$ cat config.mk
export PLATFORM = asap7
export DESIGN_NAME = game_state_ctrl
export DESIGN_NICKNAME = d
export VERILOG_FILES = /design/src/rtl/game_state_ctrl.sv
export SDC_FILE = /design/constraint.sdc
export NUM_CORES = 1
export LEC_CHECK = 0
export BUFFER_PORTS_ARGS = -buffer_cell BUFx4_ASAP7_75t_R
export CORE_MARGIN = 2.5
export CORE_UTILIZATION = 58
export CORNER = WC
export CTS_BUF_LIST = BUFx2_ASAP7_75t_R
export CTS_CLUSTER_DIAMETER = 40
export DETAILED_ROUTE_END_ITERATION = 10
export PLACE_DENSITY = 0.95
export SLEW_MARGIN = 5
export SYNTH_ARGS = -nofsm -noshare
export SYNTH_HDL_FRONTEND = slang
export SYNTH_SLANG_ARGS = --single-unit
$ cat constraint.sdc
# times in ps, capacitances in fF
create_clock -name clk -period 560 [get_ports clk]
set_input_delay 140 -clock clk [delete_from_list [all_inputs] [get_ports clk]]
set_output_delay 140 -clock clk [all_outputs]
set_load 5 [all_outputs]
$ cat src/rtl/game_state_ctrl.sv
// Game flow controller: menu, play, hit (invulnerable), won and lost screens.
// Tracks lives and the frames-survived score. All outputs come straight from flops.
module game_state_ctrl #(
   parameter int WIN_TIME    = 200,
   parameter int LIVES       = 3,
   parameter int HOLD_FRAMES = 60
) (
   input  logic        clk,
   input  logic        reset,
   input  logic        frame_tick,
   input  logic        start_btn,
   input  logic        collision,
   input  logic [10:0] game_time,
   output logic        menuScreen,
   output logic        playerWon,
   output logic        playerLost,
   output logic        invuln,
   output logic [1:0]  lives,
   output logic [15:0] score
);

   typedef enum logic [2:0] {
      S_MENU = 3'd0,
      S_PLAY = 3'd1,
      S_HIT  = 3'd2,
      S_WON  = 3'd3,
      S_LOST = 3'd4
   } state_t;

   localparam logic [10:0] WIN_T      = 11'(WIN_TIME);
   localparam logic [1:0]  LIVES_INIT = 2'(LIVES);
   localparam logic [7:0]  HOLD_LAST  = 8'(HOLD_FRAMES - 1);

   state_t      state_q, state_d;
   logic [1:0]  lives_q, lives_d;
   logic [15:0] score_q, score_d;
   logic [7:0]  hold_q, hold_d;
   logic        start_q, start_d;
   logic        menu_q, menu_d;
   logic        won_q, won_d;
   logic        lost_q, lost_d;
   logic        inv_q, inv_d;
   logic        start_rise;
   logic        win_hit;
   logic        hold_done;

   assign start_rise = start_btn & ~start_q;
   assign win_hit    = (game_time == WIN_T);
   assign hold_done  = frame_tick && (hold_q == HOLD_LAST);

   // Next-state, counters and registered Moore flags decoded from the next state
   always_comb begin
      state_d = state_q;
      lives_d = lives_q;
      score_d = score_q;
      hold_d  = hold_q;
      start_d = start_btn;

      // Frames survived while the player is on the field; saturates
      if (frame_tick && (state_q == S_PLAY || state_q == S_HIT) && score_q != 16'hFFFF)
         score_d = score_q + 16'd1;

      case (state_q)
         S_MENU: begin
            if (start_rise) begin
               state_d = S_PLAY;
               lives_d = LIVES_INIT;
               score_d = '0;
               hold_d  = '0;
            end
         end
         S_PLAY: begin
            // Collision wins over level completion in the same clk
            if (collision) begin
               hold_d = '0;
               if (lives_q <= 2'd1) begin
                  state_d = S_LOST;
                  lives_d = '0;
               end else begin
                  state_d = S_HIT;
                  lives_d = lives_q - 2'd1;
               end
            end else if (win_hit) begin
               state_d = S_WON;
               hold_d  = '0;
            end
         end
         S_HIT: begin
            // Collisions ignored; finishing the level while invulnerable still counts
            if (win_hit) begin
               state_d = S_WON;
               hold_d  = '0;
            end else if (hold_done) begin
               state_d = S_PLAY;
               hold_d  = '0;
            end else if (frame_tick) begin
               hold_d = hold_q + 8'd1;
            end
         end
         S_WON, S_LOST: begin
            if (start_rise || hold_done) begin
               state_d = S_MENU;
               hold_d  = '0;
            end else if (frame_tick) begin
               hold_d = hold_q + 8'd1;
            end
         end
         default: begin
            state_d = S_MENU;
            hold_d  = '0;
         end
      endcase

      menu_d = (state_d == S_MENU);
      won_d  = (state_d == S_WON);
      lost_d = (state_d == S_LOST);
      inv_d  = (state_d == S_HIT);
   end

   // State, counters and output flags; reset forces the menu screen immediately
   always_ff @(posedge clk or posedge reset) begin
      if (reset) begin
         state_q <= S_MENU;
         lives_q <= LIVES_INIT;
         score_q <= '0;
         hold_q  <= '0;
         start_q <= 1'b0;
         menu_q  <= 1'b1;
         won_q   <= 1'b0;
         lost_q  <= 1'b0;
         inv_q   <= 1'b0;
      end else begin
         state_q <= state_d;
         lives_q <= lives_d;
         score_q <= score_d;
         hold_q  <= hold_d;
         start_q <= start_d;
         menu_q  <= menu_d;
         won_q   <= won_d;
         lost_q  <= lost_d;
         inv_q   <= inv_d;
      end
   end

   assign menuScreen = menu_q;
   assign playerWon  = won_q;
   assign playerLost = lost_q;
   assign invuln     = inv_q;
   assign lives      = lives_q;
   assign score      = score_q;

endmodule

Word level (Yosys, flattened, before mapping). Index checks and enable logic that the tools add are counted.

Input bits: 16. Bits in registers: 34. Word-level logic and storage cells: 62. Output and inout bits: 22.

Reductions and logical operators: 11. Equal/unequal tests: 13. Bitwise gates (word level): 2. $add $sub $neg: 3. Muxes and demuxes: 23. Order comparisons: 1.

Operator list (count): $mux W8 (7); $mux W16 (3); $pmux W8 S4 (1); $mux W3 (7); $add A16 B1 Y16 const B (1); $ne A16 B16 Y1 const B (1); $eq A3 B2 Y1 const B (4); $pmux W3 S4 (1); $eq A11 B8 Y1 const B (1); $add A8 B1 Y8 const B (1); $eq A8 B6 Y1 const B (1); $eq A3 B3 Y1 const B (2); $logic_not A3 Y1 (2); $mux W2 (3); $ne A2 B2 Y1 const B (2); $pmux W2 S2 (1); $eq A3 B1 Y1 const B (1); $logic_and A1 B1 Y1 (3); $ne A3 B3 Y1 const B (1); $reduce_and A3 Y1 (1); $le A2 B1 Y1 const B (1); $logic_or A1 B1 Y1 (2); $reduce_and A2 Y1 (1); $reduce_bool A2 Y1 (1); 4 further kinds (4).

Depth between registers and ports, before layout. Gate-level depths: netlist (run 1).

Depth after elaboration: 7. Gate-level depth with buffers: 9. Depth with buffers taken out: 5.

Worst setup path before layout (run 1). Ideal clock, no wire load.

Path type: in2reg. Start: input port game_time[4]. End: register hold_q[3]. Stages on the path: 7. Path buffers: 2. Library setup time: 10.6 ps. Path slack: 32.0 ps. Data arrival time: 517.4 ps. Required time: 549.4 ps. Path through: OR4x1 > OR5x1 > AO21x1 > BUFx6f > OR4x1 > OA211x2 > BUFx6f.

Longest elaborated chain between the ends: 3. Elaborated cells on any way between the ends: 5. Classes of those cells: 2 x eq/ne; 2 x mux; 1 x reduce/logical.

RTL lines: start, declared (RTL line 13) `input logic [10:0] game_time,`; $eq A11 B8 Y1 (*) (RTL line 48) `assign win_hit = (game_time == WIN_T);`; $mux W8 / $ne A3 B3 Y1 (equally long branches); $pmux W8 S4 / $reduce_and A2 Y1 (equally long branches); end signal, assigned (RTL line 136) `hold_q <= hold_d;`; end, declared (RTL line 37) `logic [7:0] hold_q, hold_d;`.

Mark *: on every way between the ends. The rest lies on a longest branch, timed or not. A chain may end at the register's enable or synchronous reset.

Worst setup path in the final report (run 1).
Start: register hold_q[3]. End: register hold_q[5].

Longest elaborated chain between the ends: 5. Elaborated cells on any way between the ends: 9. Classes of those cells: 1 x add/sub; 1 x eq/ne; 5 x mux; 2 x reduce/logical.

RTL lines: $add A8 B1 Y8 / $eq A8 B6 Y1 (equally long branches) (RTL line 97, 105, 49); $mux W8 / $logic_and A1 B1 Y1 (equally long branches) (RTL line 96, 104, 49); $mux W8 / $logic_or A1 B1 Y1 (equally long branches) (RTL line 93, 101); $mux W8 (on tied branches) (RTL line 90, 101); $pmux W8 S4 (*) (RTL line 63) `case (state_q)`.

Marked as above.

==> results of run 1 <==
==> layout make-up <==
| type | instances | area (sq um) |
|---|---|---|
| Tie cell | 33 | 1.443 |
| Tap cell | 50 | 1.458 |
| Sequential cell | 33 | 12.51 |
| Clock inverter | 1 | 0.05832 |
| Fill cell | 251 | 12.19 |
| Multi-Input combinational cell | 130 | 13.52 |
| Inverter | 35 | 1.545 |
| Clock buffer | 6 | 0.4374 |
| Timing Repair Buffer | 43 | 4.228 |
==> synth_stat cells, drive strengths merged, types with 2 or more instances <==
master     count
AND2           6
AND3          16
AND4           3
AND5           2
AO21           7
AOI21          3
AOI211         3
BUF           14
DFFASRHQN     33
INV           35
NAND2         13
NAND3          2
NOR2           7
NOR3           3
OA211         12
OAI21          9
OR2           10
OR3           14
OR4           10
OR5            3
XNOR2          4
==> per-layer routing <==
layer,part of all wire [%],vias up,GRT usage (%)
M7,0,-,0
M6,0,0,0
M5,7.6,0,2.331
M4,13,26,2.366
M3,45,138,7.848
M2,35,1087,9.511
M1,-,822,-
==> path summary, 6_finish.rpt <==
path,end
max,hold_q[5]$_DFFE_PP0P_
min,start_q$_DFF_PP0_
max reg2reg,hold_q[5]$_DFFE_PP0P_
min reg2reg,score[9]$_DFF_PP0_
max in group asynchronous,hold_q[7]$_DFFE_PP0P_
min in group asynchronous,score[13]$_DFF_PP0_
==> worst max-delay path, delay by kind of cell, from the launching register on <==
family,cells,cell delay (ps)
and+or+nand+nor,3,218
AOI/OAI and AO/OA,2,135
DFF,1,127
==> cells by family (layout without fill, tap and decap cells) <==
family,count (synthesis),count (layout),synth area share (%)
simple gates,89,89,29.06
buf+inv,49,85,10.73
compound gates,37,37,15.03
flops,33,33,42.84
xor+xnor,4,4,2.197
other cells,1,33,0.1498
==> power by group through the flow <==
stage	clock, mW	combinational (mW)	sequential, mW
after floorplan	0	0.0921	0.0646
after global placement	0	0.105	0.0670
after detailed placement	0	0.106	0.0672
after CTS	0.0266	0.107	0.0659
after global routing	0.0285	0.111	0.0669
final	0.0262	0.106	0.0659
==> state kept, by name (all words and copies together) (netlist names) <==
register    cells
invuln          1
lives           2
score          16
start_q         1
menuScreen      1
state_q         3
hold_q          8
playerWon       1
==> per-stage QoR <==
stage	std cells	util [%]
final	331	74.28
after global routing	331	74.28
after CTS	331	74.28
after detailed placement	324	73.23
after global placement	324	73.23
after floorplan	245	-
==> impl_results.md, run 1 <==
* Outcome: finished clean
* Max Slew Vio Count at 0
* Arrival time at the worst endpoint at 556 ps
* Total power at 0.1985 mW
* Via/cell ratio at 6.263
* M3 WL at 243 um
* WHS at roughly 76 ps
* Final worst slack at 74.65 ps
* ANT cells at 0
* Row count at 25
* Worst VDD drop at ~1.7 mV
* Type of origin of the critical path: flip-flop
* Post-Syn Instances at 213
* Pwr/cell area at 5640 nW/um^2
* Critical path origin: hold_q[3]$_DFFE_PP0P_
* GR Util All Layers at between 4 and 5%
* Main synth FF type: DFFASRHQNx1
* Cell area after placement at 34.70 sq um
* Hold path start: start_btn
* Most common cell after layout, fill and taps aside: BUFx4
* Logic pwr share at 53.6%
* Most frequent cells in the layout: BUFx4, INVx1, DFFASRHQNx1, TIEHIx1, AND3x1
* Initial core utilization at 61.63%
* Post-Syn Area at 29.20 sq um
* Post-Route Setup TNS at 0 ps
* Share of cells above drive strength 1 at 29.89%
* # IOs at 38
* Num CTS Buffers at 5
* Post CTS Setup Buffer Count at 0
* Leakage at 386.6 nW
* FMAX at 2060 MHz
* Share of the synthesized area in the top cell type at 42.84%
* Net Switching at 0.08688 mW
* M4 WL post-DR at 69 um
* FF-to-FF Start: hold_q[3]$_DFFE_PP0P_
* Worst-skew pair later-pin latency at 75 ps
* Synth area leader: DFFASRHQNx1
* Nets at 297
* Net Sw Frac at 43.77%
* Worst hold path type: input port to flip-flop
* Hpwl dp at 442.4 um
* Post-synth ARST share at 100.0%
* Worst path cell trace: OR3x1 > OR4x1 > OA211x2 > OR4x1 > OA211x2
* Clock power frac at a little over an eighth
* Synth warnings at 1
* Vias at 2073
* Drt drc at 0
* Clock-pin transition on the worst setup and hold timing paths at around 45 ps
* # H-tree levels at 2
* First-pass GRT wire length at between 800 and 900 um
* Setup violators final at 0
* Crit-path max cell delay at roughly 130 ps
* WL/cell at ~1.6 um
* Reg2Reg Setup Slack at 75 ps
* Worst Tran Pin Value at 165.8 ps
* Number of iterations in the first detailed-routing pass at 3
* Die area at 146.3 sq um
* Clk_skew at between 6 and 7 ps
* Seq/Total Area, Yosys at 42.84%
* Port buffer count at 37
* Vias in the first global route at 1883
* M2 WL at 188 um
* Core Area at 47.39 sq um
* Yosys reg bits at 33
* Clk buf depth at 2
* Final Instance Area at 35.20 sq um
* CTS tree: built
* CTS Hold Bufs at 0
* Crit path kind: flip-flop to flip-flop
* Grt ovf at 0
* Area grow syn2layout at 20.52%
* Max Cap Viol at 0
* Resize count post-CTS at 0
* Post-Place Setup Slack at roughly 13 ps
* RSZ-0062 raised after global routing: no
* Clock sinks at 33
* CP required at 631 ps
* Total wire length at 541 um
* Crit path max fanout at 8
* Crit share post-route at 86.67%
* Placer congestion estimate at a little over 0.5
* Final Critical Period at about 490 ps
* Slew headroom at roughly half
* Post-DRT Antenna Nets at 0
* CP max-delay cell: DFFASRHQNx1
* Final hold viol count at 0
* Yosys cell types at 26
* Dominant cells by area after synthesis: DFFASRHQNx1, INVx1, AND3x1
* Cell depth of the worst flop-to-flop path at 5
* Mean area per synthesized cell at 0.1371 sq um
* Die X at approximately 12 um
* Root buffer cell: BUFx2
* Die height at 12.10 um
* Flop pwr share at 33.2%
* Drt first-iter violations at slightly above 100
* Min-Delay Path Depth at 1
* Pin count of the biggest net entering global routing at 25
* Internal power at ~0.11 mW
* Critical Path End Type: flip-flop
(Power assumes the default switching activity.)
==> run 2, diff against run 1 <==
--- a/config.mk
+++ b/config.mk
@@ -7,5 +7,4 @@
 export LEC_CHECK = 0
 export BUFFER_PORTS_ARGS = -buffer_cell BUFx4_ASAP7_75t_R
-export CORE_MARGIN = 2.5
 export CORE_UTILIZATION = 58
 export CORNER = WC
@@ -13,5 +12,5 @@
 export CTS_CLUSTER_DIAMETER = 40
 export DETAILED_ROUTE_END_ITERATION = 10
-export PLACE_DENSITY = 0.95
+export PLACE_DENSITY_LB_ADDON = 0.05
 export SLEW_MARGIN = 5
 export SYNTH_ARGS = -nofsm -noshare
==> constraint.sdc (replaced) <==
# times in ps, capacitances in fF
create_clock -name clk -period 560 [get_ports clk]
set_input_delay 140 -clock clk [delete_from_list [all_inputs] [get_ports clk]]
set_output_delay 140 -clock clk [all_outputs]
set_load 0.5 [all_outputs]
==> run 2 against run 1 <==
Effect of this change:
- via count up 1.8%
- maximum frequency decreased by 1.3%
- power down 7.1%
==> impl_results.md, run 2 (synthesized netlist as in run 1, its figures left out) <==
* Outcome: finished clean
* Largest register FFs at 16
* Clock sinks at 33
* Flop pwr share at 35.9%
* # H-tree levels at 2
* Leakage at around 390 nW
* Internal power at ~0.11 mW
* Total wire length at 494 um
* Post CTS Setup Buffer Count at 0
* Arrival time at the worst endpoint at 561 ps
* Logic pwr share at 49.7%
* GR Util All Layers at ~8%
* Core Area at 47.39 sq um
* Port buffer count at 37
* CP max-delay cell: DFFASRHQNx1
* Most frequent cells in the layout: BUFx4, INVx1, DFFASRHQNx1, TIEHIx1, AND3x1
* Share of cells above drive strength 1 at 29.64%
* Clock power frac at 14.5%
* Clk_skew at 8.924 ps
* Type of origin of the critical path: flip-flop
* Row count at 25
* Worst path cell trace: OR3x1 > OR4x1 > OA211x2 > OR4x1 > OA211x2
* Worst-skew pair later-pin latency at 78 ps
* Vias in the first global route at between 2000 and 2500
* Worst Tran Pin Value at 224.2 ps
* Via/cell ratio at 6.394
* # IOs at 38
* Die area at 82.72 sq um
* Root buffer cell: BUFx2
* Post-DRT Antenna Nets at 0
* Pin count of the biggest net entering global routing at 34
* CTS tree: built
* CP required at 629 ps
* FMAX at 2033 MHz
* Num CTS Buffers at 5
* Vias at 2110
* Final Critical Period at slightly below 500 ps
* WHS at 73.59 ps
* Fillers at between 200 and 300
* Nets at between 200 and 300
* Placer congestion estimate at 0.5074
* Max Slew Vio Count at 0
* Drt drc at 0
* Area grow syn2layout at 20.32%
* Crit-path max cell delay at 128 ps
* Die X at between 9 and 10 um
* Grt ovf at 0
* Slew headroom at between 20% and 30%
* Most common cell after layout, fill and taps aside: BUFx4
* Die height at approximately 9.1 um
* Post-Route Setup TNS at 0 ps
* Number of iterations in the first detailed-routing pass at 4
* Critical Path End Type: flip-flop
* RSZ-0062 raised after global routing: no
* Net Switching at 0.07378 mW
* Max Cap Viol at 0
* Crit path max fanout at 8
* Clock-pin transition on the worst setup and hold timing paths at 50 ps
* Drt first-iter violations at 17
* Hpwl dp at 377.5 um
* Initial core utilization at 61.63%
* Crit path kind: flip-flop to flip-flop
* Final hold viol count at 0
* Worst hold path type: input port to flip-flop
* Setup violators final at 0
* Net Sw Frac at approximately two fifths
* CTS Hold Bufs at 0
* Pwr/cell area at 5249 nW/um^2
* Resize count post-CTS at 0
* Clk buf depth at 2
* First-pass GRT wire length at 839 um
* Worst VDD drop at approximately 1.3 mV
* Crit share post-route at 87.85%
* ANT cells at 0
* WL/cell at roughly 1.5 um
run 2: layout make-up:
class / count / area (sq um) / share of cell area (%)
multi-input combinational: 130 / 13.52 / 38.46
tie: 33 / 1.443 / 4.108
inverter: 35 / 1.545 / 4.398
tap: 50 / 1.458 / 4.149
clock inverter: 2 / 0.1458 / 0.4149
timing repair buffer: 42 / 4.155 / 11.83
sequential: 33 / 12.51 / 35.60
clock buffer: 5 / 0.3645 / 1.037
run 2: power by group through the flow:
stage | clock network, mW | registers (mW) | logic [mW]
finish | 0.0267 | 0.0661 | 0.0916
detailed placement | 0 | 0.0675 | 0.0915
CTS | 0.0271 | 0.0662 | 0.0919
floorplan | 0 | 0.0646 | 0.0782
global placement | 0 | 0.0672 | 0.0910
global route | 0.0287 | 0.0671 | 0.0969
run 2: critical path: cells and delay by family, from the launching register on:
family          cells  cell delay, ps
compound gates      2             132
flops               1             128
simple gates        3             222
run 2: path summary, 6_finish.rpt:
| check | start | endpoint | slack, ps | cells past startpoint |
|---|---|---|---|---|
| worst max-delay path | hold_q[3]$_DFFE_PP0P_ | hold_q[0]$_DFFE_PP0P_ | 68 | 5 |
| worst min-delay path | start_btn | start_q$_DFF_PP0_ | 74 | 1 |
| worst max register to register | hold_q[3]$_DFFE_PP0P_ | hold_q[0]$_DFFE_PP0P_ | 68 | 5 |
| worst min register to register | score[9]$_DFF_PP0_ | score[9]$_DFF_PP0_ | 100 | 1 |
| max in group asynchronous | reset | lives[1]$_DFFE_PP1P_ | 337 | 2 |
| min in group asynchronous | reset | score[1]$_DFF_PP0_ | 121 | 2 |
run 2: metrics by stage:
step	cells	total power, mW	instance area [sq um]	setup WS (ps)	utilization (%)
4_1_cts	330	0.1852	35.14	72.89	74.15
2_1_floorplan	245	0.1428	30.60	31.99	-
6_report	330	0.1844	35.14	68.02	74.15
3_3_place_gp	323	0.1581	34.63	12.05	73.08
5_1_grt	330	0.1927	35.14	60.18	74.15
3_5_place_dp	323	0.1590	34.63	10.20	73.08
run 2: layer usage:
layer  wire, um  track usage (%)  up-vias
M6            0                0        0
M5           27            3.571        0
M4           47            3.051       36
M2          172            16.91     1139
M3          247            15.95      115
M7            0                0        -
M1            -                -      820
==> run 3, diff against run 2 <==
- CORE_UTILIZATION: 58 -> 53
- clock period: 560 -> 420 ps (I/O delays scaled with it)
==> run 3 against run 2 <==
Effect of this change:
- critical path type unchanged
- wire length up 10%
- worst setup slack worse by 92 ps
- first-iteration DRC count up 140%
- combinational power up 59%
- global-route usage down 0.17 points
- clock skew down 0.15 ps
- sequential power up 25%
- worst hold slack worse by 33 ps
- the run now ends with setup timing unresolved
- critical path depth unchanged
- largest cell class unchanged
==> impl_results.md, run 3 (synthesized netlist as in run 1, its figures left out) <==
* Outcome: finished, violations left
* Failing checks: setup timing
* M2 WL at 194 um
* Core Area at roughly 54 sq um
* Max Slew Vio Count at 0
* Type of origin of the critical path: flip-flop
* Placer congestion estimate at around 0.53
* Pin count of the biggest net entering global routing at 25
* Largest register FFs at 16
* Clock sinks at 33
* Max Cap Viol at 0
* Hpwl dp at 432.2 um
* Initial core utilization at between 50% and 60%
* Cell area after placement at 37.78 sq um
* Die X at between 9 and 10 um
* M3 WL at 281 um
* Most frequent cells in the layout: BUFx2, BUFx4, INVx1
* Worst hold path type: input port to flip-flop
* FF-to-FF Start: hold_q[5]$_DFFE_PP0P_
* Leakage at ~450 nW
* Total wire length at around 550 um
* Slew headroom at about half
* Root buffer cell: BUFx2
* Setup violators final at 13
* Crit-path max cell delay at 105 ps
* Vias in the first global route at ~2200
* First-pass GRT wire length at 896 um
* GR Util All Layers at 7.890%
* Share of cells above drive strength 1 at 39.51%
* Highest routed metal layer: M5
* Area grow syn2layout at 32.10%
* Crit share post-route at 105.7%
* Number of iterations in the first detailed-routing pass at 3
* Post-DRT Antenna Nets at 0
* Num CTS Buffers at 5
* CP required at roughly 490 ps
* Worst Tran Pin Value at roughly 170 ps
* Crit path kind: flip-flop to flip-flop
* Worst VDD drop at 1.985 mV
* Worst-skew pair later-pin latency at 78 ps
* CTS tree: built
* Pwr/cell area at 6916 nW/um^2
* Row count at 27
* Hold path start: start_btn
* FMAX at 2253 MHz
* Most common cell after layout, fill and taps aside: BUFx2
* Drt drc at 0
* Arrival time at the worst endpoint at 515 ps
* Final hold viol count at 0
* Nets at ~340
* CP max-delay cell: DFFASRHQNx1
* # H-tree levels at 2
* Crit path max fanout at 8
* Final Critical Period at 443.8 ps
* Port buffer count at 37
* Vias at ~2300
* ANT cells at 0
* CP bufs+invs at 0
* Via/cell ratio at 5.997
* RSZ-0062 raised after global routing: yes
* Grt ovf at 0
* Critical Path End Type: flip-flop
* Worst path cell trace: OR3x1 > OR4x1 > OA211x2 > OR4x1 > OA211x2
* Final Instance Area at 38.58 sq um
* Clk buf depth at 2
* WL/cell at 1.442 um
* CP delay by family, top: simple AND/OR/NAND/NOR gates
* Drt first-iter violations at 40
* # IOs at 38
* Clk_skew at 8.771 ps
* Die area at 88.79 sq um
* Die height at 9.423 um
* Critical path origin: hold_q[5]$_DFFE_PP0P_
* Clock-pin transition on the worst setup and hold timing paths at 47 ps
* M4 WL post-DR at 43 um
* Final worst slack at -23.80 ps
* Post-Route Setup TNS at -181.2 ps
[run 3: metrics by stage]
step           hold slack, ps  std cells  util, %  power [mW]  setup slack [ps]
6_report                40.67        378    72.06      0.2668            -23.80
5_1_grt                 31.89        378    72.06      0.2776            -34.42
4_1_cts                 38.43        376    71.68      0.2649            -17.24
3_5_place_dp            105.3        368    70.56      0.2275            -73.15
3_3_place_gp            103.2        368    70.56      0.2261            -73.49
2_1_floorplan           86.14        245        -      0.1912            -64.18
[run 3: worst paths after layout]
| kind | cells past startpoint | to | slack, ps |
|---|---|---|---|
| setup reg to reg | 5 | hold_q[6]$_DFFE_PP0P_ | -24 |
| min in group asynchronous | 2 | score[14]$_DFF_PP0_ | 64 |
| hold / removal | 1 | start_q$_DFF_PP0_ | 41 |
| max in group asynchronous | 3 | hold_q[3]$_DFFE_PP0P_ | 236 |
| setup / recovery | 5 | hold_q[6]$_DFFE_PP0P_ | -24 |
| hold reg to reg | 1 | score[15]$_DFF_PP0_ | 106 |
[run 3: layout make-up]
type | count | area [sq um]
sequential | 33 | 12.51
fill | 302 | 14.96
clock buffer | 6 | 0.4374
multi-input combinational | 130 | 13.53
tap | 54 | 1.575
inverter | 35 | 1.545
timing repair buffer | 85 | 7.407
tie | 33 | 1.443
clock inverter | 2 | 0.1312
[run 3: routing by layer]
| metal | global-route usage, % | vias to the layer above |
|---|---|---|
| M1 | - | 907 |
| M2 | 16.01 | 1225 |
| M3 | 16.73 | 106 |
| M4 | 2.515 | 29 |
| M5 | 3.019 | 0 |
| M6 | 0 | 0 |
| M7 | 0 | - |
[run 3: power by group]
group          switching (mW)  leakage [nW]  internal (mW)  total, mW
sequential            0.00981          65.9         0.0730     0.0829
combinational          0.0686           379         0.0768      0.146
clock                  0.0255          7.43         0.0126     0.0382
[run 3: worst reg2reg max path, stage by stage (launching register included)]
cell	delay (ps)
DFFASRHQNx1	105
OR3x1	49
OR4x1	74
OA211x2	55
OR4x1	84
OA211x2	73
[run 3: timing repair]
item | in CTS | in global routing
setup buffers | 0 | 2
endpoints found under the setup margin | 13 | 16
hold buffers | 0 | 0
gates resized for setup | 2 | 3
pin swaps | 7 | 4
hold endpoints to repair | 0 | 0
